File: config.mk
export PLATFORM = asap7
export DESIGN_NAME = pipeline_debug_ctrl
export DESIGN_NICKNAME = d
export VERILOG_FILES = /design/src/rtl/pipeline_debug_ctrl.sv
export SDC_FILE = /design/constraint.sdc
export NUM_CORES = 1
export LEC_CHECK = 0
export BUFFER_PORTS_ARGS = -buffer_cell BUFx2_ASAP7_75t_R
export CAP_MARGIN = 40
export CORE_MARGIN = 1.2
export CORE_UTILIZATION = 55
export CORNER = BC
export CTS_CLUSTER_SIZE = 12
export DETAILED_ROUTE_END_ITERATION = 16
export PLACE_DENSITY = 0.85
export SYNTH_ARGS = -nofsm -noshare
export SYNTH_HDL_FRONTEND = slang
export SYNTH_SLANG_ARGS = --single-unit
File: constraint.sdc
# times in ps, capacitances in fF
create_clock -name clk -period 324 [get_ports clk]
set_input_delay 16.2 -clock clk [delete_from_list [all_inputs] [get_ports clk]]
set_output_delay 16.2 -clock clk [all_outputs]
set_load 1 [all_outputs]
File: src/rtl/pipeline_debug_ctrl.sv
// Debug halt/scan sequencer: drains the pipeline, then streams x0..x(NREGS-1) over valid/ready and holds the core halted.
// Optional `DBG_PC_CAPTURE_EN` adds pc_in and a trailing PC beat (dump_idx=32).
module pipeline_debug_ctrl #(
  parameter int XLEN         = 32,
  parameter int NREGS        = 32,
  parameter int DRAIN_CYCLES = 4
) (
  input  logic                     clk,
  input  logic                     rst,
  input  logic                     halt_req,
  input  logic                     resume,
  output logic                     fetch_stall,
  output logic                     bubble_inject,
  output logic [$clog2(NREGS)-1:0] rf_raddr,
  input  logic [XLEN-1:0]          rf_rdata,
`ifdef DBG_PC_CAPTURE_EN
  input  logic [XLEN-1:0]          pc_in,
`endif
  output logic                     dump_valid,
  input  logic                     dump_ready,
  output logic [XLEN-1:0]          dump_data,
  output logic [5:0]               dump_idx,
  output logic                     dump_last,
  output logic                     halted
);

  localparam int AW = $clog2(NREGS);
  localparam int DW = $clog2(DRAIN_CYCLES + 1);
  localparam logic [5:0] PC_IDX = 6'd32;
`ifdef DBG_PC_CAPTURE_EN
  localparam logic [5:0] LAST_IDX = 6'(NREGS);
`else
  localparam logic [5:0] LAST_IDX = 6'(NREGS - 1);
`endif

  typedef enum logic [2:0] {
    RUN,
    DRAIN,
    READ,
    SEND,
    HALTED
  } state_t;

  state_t        state;
  state_t        state_nxt;
  logic [DW-1:0] drain_cnt;
  logic [5:0]    idx;

  always_ff @(posedge clk or posedge rst) begin
    if (rst) state <= RUN;
    else     state <= state_nxt;
  end

  always_comb begin
    state_nxt     = state;
    fetch_stall   = 1'b0;
    bubble_inject = 1'b0;
    dump_valid    = 1'b0;
    halted        = 1'b0;
    rf_raddr      = '0;
    case (state)
      RUN: begin
        if (halt_req) state_nxt = DRAIN;
      end
      DRAIN: begin
        fetch_stall   = 1'b1;
        bubble_inject = 1'b1;
        if (drain_cnt == DW'(1)) state_nxt = READ;
      end
      READ: begin
        fetch_stall   = 1'b1;
        bubble_inject = 1'b1;
        rf_raddr      = idx[AW-1:0];
        state_nxt     = SEND;
      end
      SEND: begin
        fetch_stall   = 1'b1;
        bubble_inject = 1'b1;
        dump_valid    = 1'b1;
        rf_raddr      = idx[AW-1:0];
        if (dump_ready) state_nxt = dump_last ? HALTED : READ;
      end
      HALTED: begin
        fetch_stall   = 1'b1;
        bubble_inject = 1'b1;
        halted        = 1'b1;
        if (resume) state_nxt = RUN;
      end
      default: state_nxt = RUN;
    endcase
  end

  // Beat registers are loaded in READ and held through SEND until the handshake.
  always_ff @(posedge clk or posedge rst) begin
    if (rst) begin
      drain_cnt <= '0;
      idx       <= '0;
      dump_data <= '0;
      dump_idx  <= '0;
      dump_last <= 1'b0;
    end else begin
      case (state)
        RUN: begin
          if (halt_req) begin
            drain_cnt <= DW'(DRAIN_CYCLES);
            idx       <= '0;
          end
        end
        DRAIN: begin
          drain_cnt <= drain_cnt - DW'(1);
        end
        READ: begin
          dump_data <= rf_rdata;
          dump_idx  <= idx;
          dump_last <= (idx == LAST_IDX);
`ifdef DBG_PC_CAPTURE_EN
          if (idx == 6'(NREGS)) begin
            dump_data <= pc_in;
            dump_idx  <= PC_IDX;
          end
`endif
        end
        SEND: begin
          if (dump_ready) idx <= idx + 6'd1;
        end
        HALTED: begin
          if (resume) begin
            dump_data <= '0;
            dump_idx  <= '0;
            dump_last <= 1'b0;
          end
        end
        default: ;
      endcase
    end
  end

endmodule

# Word-level counts from Yosys, hierarchy flattened
# Cells that the tools add are included.
dict set report totals {
  reg_bits 51
  latchBits 0
  mem_bits_rw 0
  mem_bits_ro 0
  n_memories 0
}
dict set report classes {
  add_sub_neg 2
  n_mul 0
  div 0
  order_cmp 0
  eq_ne 10
  shifts 0
  mux 21
  bitwise 0
  n_reduce_logical 10
}
# operator n
set op_table {}
lappend op_table {{32-bit case mux with 2 select lines} 1}
lappend op_table {{32-bit 2-to-1 mux} 1}
lappend op_table {{6-bit case mux with 2 select lines} 2}
lappend op_table {{3-bit 2-to-1 mux} 6}
lappend op_table {{6-bit 2-to-1 mux} 3}
lappend op_table {{3-bit case mux with 5 select lines} 1}
lappend op_table {{2-bit != test, second input constant} 4}
lappend op_table {{6-bit by 1-bit adder with 6-bit output, second input constant} 1}
lappend op_table {{3-bit by 1-bit == test with 1-bit output, second input constant} 2}
lappend op_table {{3-bit by 2-bit == test with 1-bit output, second input constant} 2}
lappend op_table {{6-bit by 5-bit == test with 1-bit output, second input constant} 1}
lappend op_table {{3-bit case mux with 2 select lines} 1}
lappend op_table {{2-bit nonzero test} 3}
lappend op_table {{5-bit 2-to-1 mux} 1}
lappend op_table {{1-bit 2-to-1 mux} 4}
lappend op_table {{2-bit AND reduction} 2}
lappend op_table {{4-bit AND reduction} 1}
lappend op_table {{4-bit OR reduction} 1}
lappend op_table {{3-bit == test, second input constant} 1}
lappend op_table {{3-bit zero test} 1}
lappend op_table {{3-bit AND reduction} 1}
lappend op_table {{3-bit by 1-bit subtractor with 3-bit output, second input constant} 1}
lappend op_table {{1-bit case mux with 2 select lines} 1}
lappend op_table {{2-bit OR reduction} 1}

# Depth between registers and ports, before layout
# Gate-level depths: netlist of run 1.
dict set report logic_depth {
  ltp_word 3
  depth_mapped 7
  mapped_depth_nobuf 5
}

# Worst setup path after synthesis of run 1
# OpenSTA, ideal clock, no wires.
dict set report synth_timing {
  kind {register to register}
  startpoint {register state[1]}
  endpoint {register dump_last}
  setup_time_ps 14.9
  arrival_time_ps 140.4
  required_time_ps 309.1
  path_slack_ps 168.7
  path_stages_with_launch 8
  n_path_buf 3
  path_cell_list {DFFASRHQNx1 > BUFx6f > INVx6 > AND2x4 > OAI21x1 > BUFx6f > BUFx12f > AO32x1}
}
dict set report synth_via {
  elab_chain_cells 3
}
# element line_no
set synth_rtl {}
lappend synth_rtl {{start: declaration} 44} ;# state_t state;
lappend synth_rtl {{start signal: assignment} 51} ;# else state <= state_nxt;
lappend synth_rtl {{3-bit == test / 3-bit by 2-bit == test with 1-bit output (equally long branches)} 102} ;# case (state)
lappend synth_rtl {{2-bit != test (no source line) / 2-bit nonzero test (equally long branches)} -}
lappend synth_rtl {{2-bit AND reduction (no source line)} -}
lappend synth_rtl {{end signal: assignment} 115} ;# dump_last <= (idx == LAST_IDX);
lappend synth_rtl {{end: declaration} 23} ;# output logic dump_last,
# Several ways; a longest one is shown, not always the timed one.
# A chain may end at the register's enable or synchronous reset.

# Worst setup path after layout of run 1
dict set report layout_timing {
  startpoint {register state[1]}
  endpoint {register dump_data[13]}
}
dict set report layout_via {
  elab_chain_cells 3
}
# element line_no
set layout_rtl {}
lappend layout_rtl {{3-bit == test / 3-bit by 2-bit == test with 1-bit output (equally long branches)} 102}
lappend layout_rtl {{2-bit != test (no source line) / 2-bit nonzero test (equally long branches)} -}
lappend layout_rtl {{2-bit AND reduction (no source line)} -}
lappend layout_rtl {{end signal: assignment} 113} ;# dump_data <= rf_rdata;
lappend layout_rtl {{end: declaration} 21} ;# output logic [XLEN-1:0] dump_data,
# Several ways; a longest one is shown, not always the timed one.

==> impl_metrics.csv, run 1 <==
group,metric,value,unit
synth,async_flop_share,100,%
power,cellLeakagePower,0.0213,uW
sta,timing.final.crit_share,76.0,%
routing,antenna_left,0,
synth,syn_inst,228,
placement,place_ws,84.1,ps
routing,initialDrtViolationCount,133,
floorplanning,io-pin-count,85,
power,vdd.ir_drop.worst,6.29,mV
synth,yosys_register_bits,51,
routing,finalWirelength,896,um
clock_network,cts_root_buffer,"BUFx2_ASAP7_75t_R",
synth,synth_area_leaders,"DFFASRHQNx1_ASAP7_75t_R 56%, AO32x1_ASAP7_75t_R 13%, INVx1_ASAP7_75t_R 6.7%",
clock_network,path_clk_slew,31,ps
clock_network,cts_num_sinks,51,
synth,synth_largest_area_cell,"DFFASRHQNx1_ASAP7_75t_R",
synth,ys_types,30,
global_route,grt_pass1_vias,2961,
layout,syn2layout_area_growth,40.2,%
synth,synth_seq_area_share,55.7,%
synth,dominant_synthesized_flop_cell,"DFFASRHQNx1_ASAP7_75t_R",
layout,post-route-cell-area,48.7,um2
setup_path,timing_worst_setup_path_type,"flip-flop to flip-flop",
floorplanning,die_height,10.3,um
sta,max_slew.worst_pin.slew,172,ps
placement,routabilityCongestion,0.551,
setup_path,setup.worst_path.end_class,"flip-flop",
layout,fin_nets,460,
flow_run,maxCapViolations,0,
clock_network,worst_skew_pair.late_latency,41,ps
synth,ys_top_cells_by_count,"53 x INVx1_ASAP7_75t_R, 51 x DFFASRHQNx1_ASAP7_75t_R, 40 x AO32x1_ASAP7_75t_R",
sta,fin_worst_skew,4.64,ps
routing,wl_per_cell,1.87,um
placement,dpl_cell_area,43.3,um2
sta,slew_headroom,46.3,%
sta,finalHoldViolations,0,
clock_network,clock_path_buffers,2,
placement,detailedPlacementHpwl,567,um
global_route,grt-ovfl-total,0,
layout,final_layout_size_suffix_gt1_share,42.6,%
routing,drc_violation_count_after_routing,0,
run_status,result_of_the_run,"finished clean",
setup_path,worst_ep_required_time,353,ps
floorplanning,initial_utilization,58.2,%
setup_path,crit_arrival,275,ps
routing,dr.pass1.iters,4,
setup_path,crit_path_start_kind,"flip-flop",
power,power_per_cell_area,23000,nW/um2
global_route,wire_length_of_the_first_global_routing_pass,1450,um
sta,maxSlewViolCount,0,
floorplanning,fp.coreArea,59.6,um2
setup_path,worst-path-max-fanout,40,
sta,finalWorstPathRequiredPeriod,246,ps
sta,timing.final.setup_violations,0,
clock_network,ctsHtreeMaxLevel,2,
placement,numPortBuffers,84,
layout,antenna_cells,0,
floorplanning,chipWidth,10.3,um
synth,yosys_warnings,1,
synth,yosysMostFrequentCell,"INVx1_ASAP7_75t_R",
sta,unrepaired_setup_endpoints_after_global_routing,"no",
floorplanning,dieArea,107,um2
synth,netlist_area,34.7,um2
global_route,grt_start_max_net_pins,41,
placement,dp.cells,405,
floorplanning,placement_rows,28,
worst_hold_path,min_path_type,"input port to flip-flop",
clock_network,cts-resized-gates,0,
clock_network,numCtsBuffers,5,
global_route,global_route.usage.total,10.3,%
clock_network,post-cts-setup-buffers,0,
sta,post-route-worst-setup-slack,77.7,ps
sta,setup_total_neg_slack,0,ps
routing,dr_total_vias,3137,
sta,max_clock_freq,4060,MHz
routing,post_drt_via_cell_ratio,6.55,
clock_network,cts_tree,"done",
layout,post_layout_nonfiller_instances,479,
synth,postSynthAreaPerCell,0.152,um2
synth,yosysTopAreaCellShare,55.7,%
-- sequential cells by signal (all words and copies together) (netlist names) --
name       cells
dump_data     32
dump_idx       6
idx            6
drain_cnt      3
state          3
dump_last      1
-- cell usage in the layout (no fill, tap or decap), drive strengths merged --
cell type	count
BUF	160
AND2	4
AO32	40
OAI21	4
NOR2	7
AND4	5
OAI22	1
OA211	3
AND3	12
AO221	2
DFFASRHQN	51
OR3	2
INV	57
OR4	2
XNOR2	1
OR5	1
TIEHI	51
NAND2	6
AO21	10
OA21	4
-- repair_timing --
| item | in CTS | in global routing |
|---|---|---|
| setup endpoints to repair | 0 | 0 |
| hold endpoints to repair | 37 | 0 |
| hold buffers | 67 | 0 |
-- worst max-delay path, stage by stage (launching register included) --
cell                     delay, ps
DFFASRHQNx1_ASAP7_75t_R         78
INVx6_ASAP7_75t_R               12
AND2x4_ASAP7_75t_R              30
OAI21x1_ASAP7_75t_R             48
BUFx3_ASAP7_75t_R               36
AO32x1_ASAP7_75t_R              26
-- cell type report --
type                       instances  area (um2)
clock buffer                       5       0.365
clock inverter                     2       0.160
fill                             233        10.9
inverter                          55        2.49
multi-input combinational        104        11.1
sequential                        51        19.3
tap                               56        1.63
tie                               51        2.23
timing repair buffer             155        11.4
-- cell families after synthesis --
kind of cell | Yosys count | share of synthesized area [%]
xor+xnor | 1 | 0.462
simple gates | 39 | 10.8
flops | 51 | 55.7
buf+inv | 72 | 12.2
other cells | 1 | 0.126
compound gates | 64 | 20.7
-- through the flow --
step / util (%) / hold slack [ps] / power (uW)
after floorplan: - / 21.6 / 865
after global placement: 72.6 / 33.3 / 989
after detailed placement: 72.6 / 33.4 / 998
after CTS: 81.7 / 2.08 / 1110
after global routing: 81.7 / 2.60 / 1160
final: 81.7 / 4.76 / 1120
-- per-layer routing --
| metal | wire length [um] | global-route usage (%) | vias up | part of all wire [%] |
|---|---|---|---|---|
| M7 | 0 | 0 | - | 0 |
| M4 | 93 | 2.40 | 61 | 10 |
| M3 | 477 | 22.1 | 299 | 53 |
| M5 | 51 | 3.75 | 0 | 5.7 |
| M6 | 0 | 0 | 0 | 0 |
| M2 | 273 | 21.7 | 1646 | 30 |
| M1 | - | - | 1131 | - |
-- power by group --
part           switching [uW]  internal [uW]
Sequential               67.7            387
Combinational             292            274
Clock                    73.3           25.1
-- worst paths after layout --
check / end / startpoint / cells after the start / slack, ps
worst max-delay path: dump_data[13] / state[1] / 5 / 78
max in group asynchronous: dump_data[22] / rst / 3 / 229
min in group asynchronous: dump_data[3] / rst / 2 / 11
worst max register to register: dump_data[13] / state[1] / 5 / 78
worst min register to register: idx[4] / idx[4] / 1 / 41
worst min-delay path: state[2] / resume / 4 / 5
(Power assumes the default switching activity.)
==> inputs of run 2 (changes only) <==
--- a/config.mk
+++ b/config.mk
@@ -8,11 +8,11 @@
 export BUFFER_PORTS_ARGS = -buffer_cell BUFx2_ASAP7_75t_R
 export CAP_MARGIN = 40
 export CORE_MARGIN = 1.2
-export CORE_UTILIZATION = 55
+export CORE_UTILIZATION = 47
 export CORNER = BC
 export CTS_CLUSTER_SIZE = 12
 export DETAILED_ROUTE_END_ITERATION = 16
-export PLACE_DENSITY = 0.85
+export PLACE_DENSITY = 0.78
 export SYNTH_ARGS = -nofsm -noshare
 export SYNTH_HDL_FRONTEND = slang
 export SYNTH_SLANG_ARGS = --single-unit
==> constraint.sdc (replaced) <==
# times in ps, capacitances in fF
create_clock -name clk -period 220 [get_ports clk]
set_input_delay 11 -clock clk [delete_from_list [all_inputs] [get_ports clk]]
set_output_delay 11 -clock clk [all_outputs]
set_load 1 [all_outputs]
==> run 2 against run 1 <==
Global-route usage fell by 1.8 points. Critical path depth decreased by 2. Via count shrank 1.7%.
==> impl_metrics.csv, run 2 (synthesized netlist as in run 1, its figures left out) <==
group,metric,value,unit
power,seq_power_share,38.6,%
layout,largest_register,"dump_data",
clock_network,clock_path_buffers,2,
setup_path,cp_launch_point,"state[1]",
setup_path,worst_ep_required_time,209,ps
routing,post_drt_via_cell_ratio,6.24,
floorplanning,fp.coreArea,71.4,um2
setup_path,r2r-start,"state[1]",
clock_network,cts_root_buffer,"BUFx2_ASAP7_75t_R",
routing,wl_per_cell,1.71,um
layout,antenna_cells,0,
sta,setup_total_neg_slack,0,ps
sta,slew_headroom,62.4,%
setup_path,timing_worst_setup_path_type,"flip-flop to output pin",
floorplanning,die_height,11.0,um
power,swShare,37.2,%
layout,final_cell_mix,"158 x BUFx2_ASAP7_75t_R, 53 x INVx1_ASAP7_75t_R, 51 x DFFASRHQNx1_ASAP7_75t_R, 51 x TIEHIx1_ASAP7_75t_R, 40 x AO32x1_ASAP7_75t_R",
global_route,grt-ovfl-total,0,
routing,initialDrtViolationCount,142,
layout,largestRegisters,"dump_data x32, dump_idx x6, idx x6",
floorplanning,io-pin-count,85,
clock_network,numCtsBuffers,5,
layout,largest_reg_flops,32,
power,share_of_total_power_in_combinational_logic,50.5,%
clock_network,path_clk_slew,33,ps
sta,fin_worst_skew,3.90,ps
sta,maxSlewViolCount,0,
clock_network,worst_skew_pair.late_latency,41,ps
layout,final.fill_count,355,
layout,commonest_non_fill_non_tap_cell_in_the_layout,"BUFx2_ASAP7_75t_R",
power,vdd.ir_drop.worst,8.43,mV
global_route,wire_length_of_the_first_global_routing_pass,1370,um
worst_hold_path,min_path_type,"input port to flip-flop",
sta,timing.final.setup_violations,0,
floorplanning,initial_utilization,48.6,%
sta,finalWorstPathRequiredPeriod,208,ps
run_status,result_of_the_run,"finished clean",
routing,antenna_left,0,
sta,max_clock_freq,4800,MHz
sta,post-route-worst-setup-slack,11.8,ps
power,cellLeakagePower,0.0222,uW
power,power.share.clock,10.9,%
setup_path,crit_path_start_kind,"flip-flop",
placement,place_ws,29.8,ps
floorplanning,dieArea,121,um2
setup_path,setup.worst_path.end_class,"output pin",
routing,dr_total_vias,3085,
sta,timing.final.crit_share,94.7,%
routing,finalWirelength,847,um
power,p_sw,632,uW
global_route,global_route.usage.total,8.47,%
setup_path,worst-path-max-fanout,9,
layout,fin_nets,468,
worst_hold_path,start_point_of_the_worst_min_delay_path,"halt_req",
setup_path,crit_arrival,197,ps
global_route,grt_pass1_vias,2841,
clock_network,cts_tree,"done",
power,power_per_cell_area,34100,nW/um2
placement,detailedPlacementHpwl,570,um
sta,unrepaired_setup_endpoints_after_global_routing,"no",
sta,max_slew.worst_pin.slew,120,ps
placement,routabilityCongestion,0.541,
sta,finalHoldViolations,0,
layout,final_layout_size_suffix_gt1_share,43.8,%
routing,dr.pass1.iters,6,
clock_network,cts_num_sinks,51,
global_route,grt_start_max_net_pins,36,
placement,numPortBuffers,84,
routing,drc_violation_count_after_routing,0,
flow_run,maxCapViolations,0,
layout,syn2layout_area_growth,43.5,%
floorplanning,chipWidth,11.0,um
clock_network,ctsHtreeMaxLevel,2,
floorplanning,placement_rows,31,
power,power_report.internal_total,1070,uW
## run 2: cell count changes in the layout (fill, tap and decap cells not counted), sizes merged
cell	before	now
INV	57	56
BUF	160	170
## run 2: layer usage
layer	GRT usage, %	vias to the layer above	wire length, um
M5	2.38	0	32
M6	0	0	0
M1	-	1148	-
M2	19.8	1620	293
M3	17.1	271	430
M4	2.07	46	90
M7	0	-	0
## run 2: timing repair
action	4_1_cts	5_1_grt
hold buffers	69	0
hold endpoints to repair	56	0
setup buffers	0	2
endpoints found under the setup margin	0	2
gates resized for setup	0	0
## run 2: layout make-up
| cell class | instances | area (um2) | area share [%] |
|---|---|---|---|
| well taps | 62 | 1.81 | 3.63 |
| flip-flops and latches | 51 | 19.3 | 38.8 |
| multi-input cells | 104 | 11.1 | 22.3 |
| clock inverters | 1 | 0.0875 | 0.176 |
| repair buffers | 163 | 12.0 | 24.2 |
| clock buffers | 7 | 0.714 | 1.43 |
| tie cells | 51 | 2.23 | 4.48 |
| inverters | 55 | 2.49 | 5.01 |
## run 2: critical path, cell delays in order (launching register included)
cell	delay, ps
DFFASRHQNx1_ASAP7_75t_R	78
NAND2x1_ASAP7_75t_R	32
XNOR2x2_ASAP7_75t_R	30
BUFx2_ASAP7_75t_R	14
## run 2: power groups by stage
stage / Clock, uW / Sequential [uW] / Combinational (uW)
3_5_place_dp: 0 / 669 / 813
4_1_cts: 187 / 657 / 841
6_report: 185 / 655 / 859
3_3_place_gp: 0 / 666 / 802
5_1_grt: 196 / 663 / 901
2_1_floorplan: 0 / 654 / 620
## run 2: path summary, 6_finish.rpt
check | endpoint | slack (ps) | cells after the start
worst max register to register | dump_data[31] | 22 | 5
min in group asynchronous | dump_data[0] | 5 | 3
worst min register to register | idx[5] | 42 | 1
max in group asynchronous | state[0] | 144 | 4
worst max-delay path | bubble_inject | 12 | 3
worst min-delay path | drain_cnt[1] | 2 | 4
## run 2: metrics by stage
stage	hold slack, ps	total power (uW)	instances	instance area [um2]	utilization (%)
after global placement	28.0	1470	415	43.8	61.3
after floorplan	16.4	1270	278	36.9	-
after CTS	1.42	1690	492	49.6	69.5
after detailed placement	28.1	1480	415	43.8	61.3
after global routing	0.406	1760	494	49.8	69.7
final	2.04	1700	494	49.8	69.7
==> inputs of run 3 (changes only) <==
--- a/config.mk
+++ b/config.mk
@@ -7,12 +7,13 @@
 export LEC_CHECK = 0
 export BUFFER_PORTS_ARGS = -buffer_cell BUFx2_ASAP7_75t_R
 export CAP_MARGIN = 40
-export CORE_MARGIN = 1.2
+export CORE_MARGIN = 2
 export CORE_UTILIZATION = 47
 export CORNER = BC
 export CTS_CLUSTER_SIZE = 12
 export DETAILED_ROUTE_END_ITERATION = 16
 export PLACE_DENSITY = 0.78
+export RECOVER_POWER = 25
 export SYNTH_ARGS = -nofsm -noshare
 export SYNTH_HDL_FRONTEND = slang
 export SYNTH_SLANG_ARGS = --single-unit
==> run 3 against run 2 <==
Power up 0.85%. Via count up 1.9%. Highest routed layer unchanged. Critical path type unchanged. Clock-buffer cell count down 1.
==> impl_metrics.csv, run 3 (synthesized netlist as in run 1, its figures left out) <==
group,metric,value,unit
setup_path,cp_launch_point,"state[1]",
layout,largest_reg_flops,32,
setup_path,worst_ep_required_time,209,ps
layout,fin_nets,475,
setup_path,crit_chain,"BUFx3 -> NOR2x2 -> NAND2x2 -> INVx2 -> BUFx2",
setup_path,r2r-end,"dump_data[8]",
clock_network,numCtsBuffers,5,
setup_path,reg2reg_setup_slack,33,ps
clock_network,cts_root_buffer,"BUFx2_ASAP7_75t_R",
clock_network,cts_num_sinks,51,
sta,timing.final.crit_share,92.2,%
routing,m4RoutedLength,96,um
sta,maxSlewViolCount,0,
sta,finalWorstPathRequiredPeriod,203,ps
floorplanning,initial_utilization,48.6,%
sta,max_clock_freq,4930,MHz
floorplanning,chipWidth,12.6,um
clock_network,ctsHtreeMaxLevel,2,
routing,post_drt_via_cell_ratio,6.27,
power,cellLeakagePower,0.0227,uW
floorplanning,die_height,12.6,um
floorplanning,placement_rows,31,
setup_path,crit_arrival,192,ps
layout,commonest_non_fill_non_tap_cell_in_the_layout,"BUFx2_ASAP7_75t_R",
layout,final_cell_mix,"164 x BUFx2_ASAP7_75t_R, 53 x INVx1_ASAP7_75t_R, 51 x DFFASRHQNx1_ASAP7_75t_R, 51 x TIEHIx1_ASAP7_75t_R, 40 x AO32x1_ASAP7_75t_R",
sta,unrepaired_setup_endpoints_after_global_routing,"no",
worst_hold_path,hold_path_endpoint,"state[1]",
setup_path,setup.worst_path.end_class,"output pin",
setup_path,r2r-start,"state[2]",
sta,timing.final.setup_violations,0,
layout,largestRegisters,"dump_data x32, dump_idx x6, idx x6",
global_route,grt_start_max_net_pins,52,
floorplanning,fp.coreArea,71.4,um2
setup_path,timing_worst_setup_path_type,"flip-flop to output pin",
sta,setup_total_neg_slack,0,ps
placement,detailedPlacementHpwl,617,um
worst_hold_path,start_point_of_the_worst_min_delay_path,"dump_ready",
routing,antenna_left,0,
placement,numPortBuffers,84,
sta,max_slew.worst_pin.slew,161,ps
routing,dr_total_vias,3143,
placement,dpl_cell_area,43.9,um2
power,power_per_cell_area,34000,nW/um2
layout,antenna_cells,0,
routing,finalWirelength,918,um
routing,initialDrtViolationCount,129,
routing,wl_per_cell,1.83,um
global_route,global_route.usage.total,6.72,%
setup_path,worst-path-max-fanout,7,
routing,route.layer.m2.wl,335,um
clock_network,cts_tree,"done",
layout,post_layout_nonfiller_instances,501,
sta,finalHoldViolations,0,
placement,dp.cells,416,
worst_hold_path,hold_depth,4,
layout,syn2layout_area_growth,45.1,%
setup_path,critical_path.slowest_cell,"DFFASRHQNx1_ASAP7_75t_R",
floorplanning,dieArea,159,um2
global_route,grt_pass1_vias,2811,
flow_run,maxCapViolations,0,
setup_path,r2r_cells,5,
placement,place_ws,37.1,ps
setup_path,crit_path_max_incr_delay,67,ps
sta,slew_headroom,49.7,%
global_route,grt-ovfl-total,0,
routing,drc_violation_count_after_routing,0,
sta,post-route-worst-setup-slack,17.2,ps
layout,post-route-cell-area,50.4,um2
setup_path,crit_path_start_kind,"flip-flop",
routing,m3_wirelength,442,um
sta,fin_worst_skew,3.95,ps
routing,dr.pass1.iters,4,
placement,routabilityCongestion,0.523,
layout,largest_register,"dump_data",
power,vdd.ir_drop.worst,7.28,mV
global_route,wire_length_of_the_first_global_routing_pass,1420,um
layout,final_layout_size_suffix_gt1_share,44.6,%
run_status,result_of_the_run,"finished clean",
worst_hold_path,min_path_type,"input port to flip-flop",
floorplanning,io-pin-count,85,
clock_network,worst_skew_pair.late_latency,42,ps
clock_network,clock_path_buffers,2,
clock_network,path_clk_slew,34,ps
## run 3: final cells by class
class,count,area (um2)
Clock buffer,6,0.539
Fill cell,355,21.0
Inverter,55,2.49
Timing Repair Buffer,170,12.7
Clock inverter,2,0.190
Multi-Input combinational cell,104,11.1
Tap cell,62,1.81
Sequential cell,51,19.3
Tie cell,51,2.23
## run 3: where the power goes
group	switching, uW	leakage, uW	internal (uW)	total, uW
clock	116	0.000516	59.3	175
combinational	450	0.0163	438	888
sequential	80.7	0.00583	569	650
## run 3: per-layer routing
metal  up-vias  GRT usage (%)  share of wire, %
M3         270           13.3                48
M2        1661           15.1                36
M5           0           2.09               4.8
M4          50           2.28                10
M1        1162              -                 -
M7           -              0                 0
M6           0              0                 0
## run 3: worst max path at each step
stage                         end  slack (ps)  depth (start not counted)
global route           dump_valid           8                          5
global placement           idx[2]          41                          4
floorplan               dump_last          65                          7
CTS                 bubble_inject           3                          3
finish                 dump_valid          17                          5
detailed placement         idx[1]          37                          4
## run 3: repair_timing
item	CTS	global route
resized for setup	0	0
hold buffers	70	4
hold endpoints to repair	50	4
setup buffers	0	3
setup endpoints to repair	0	3
## run 3: stage by stage
stage | utilization, % | hold WS (ps) | power [uW]
floorplan | - | 16.4 | 1270
global placement | 61.5 | 28.0 | 1490
detailed placement | 61.5 | 28.2 | 1500
CTS | 69.7 | 1.28 | 1690
global route | 70.5 | 0.00885 | 1780
finish | 70.5 | 2.48 | 1710
## run 3: critical path: cells and delay by family (launching register included)
kind                   cells  cell delay, ps
flip-flops                 1              67
buffers and inverters      3              50
AND/OR/NAND/NOR            2              31
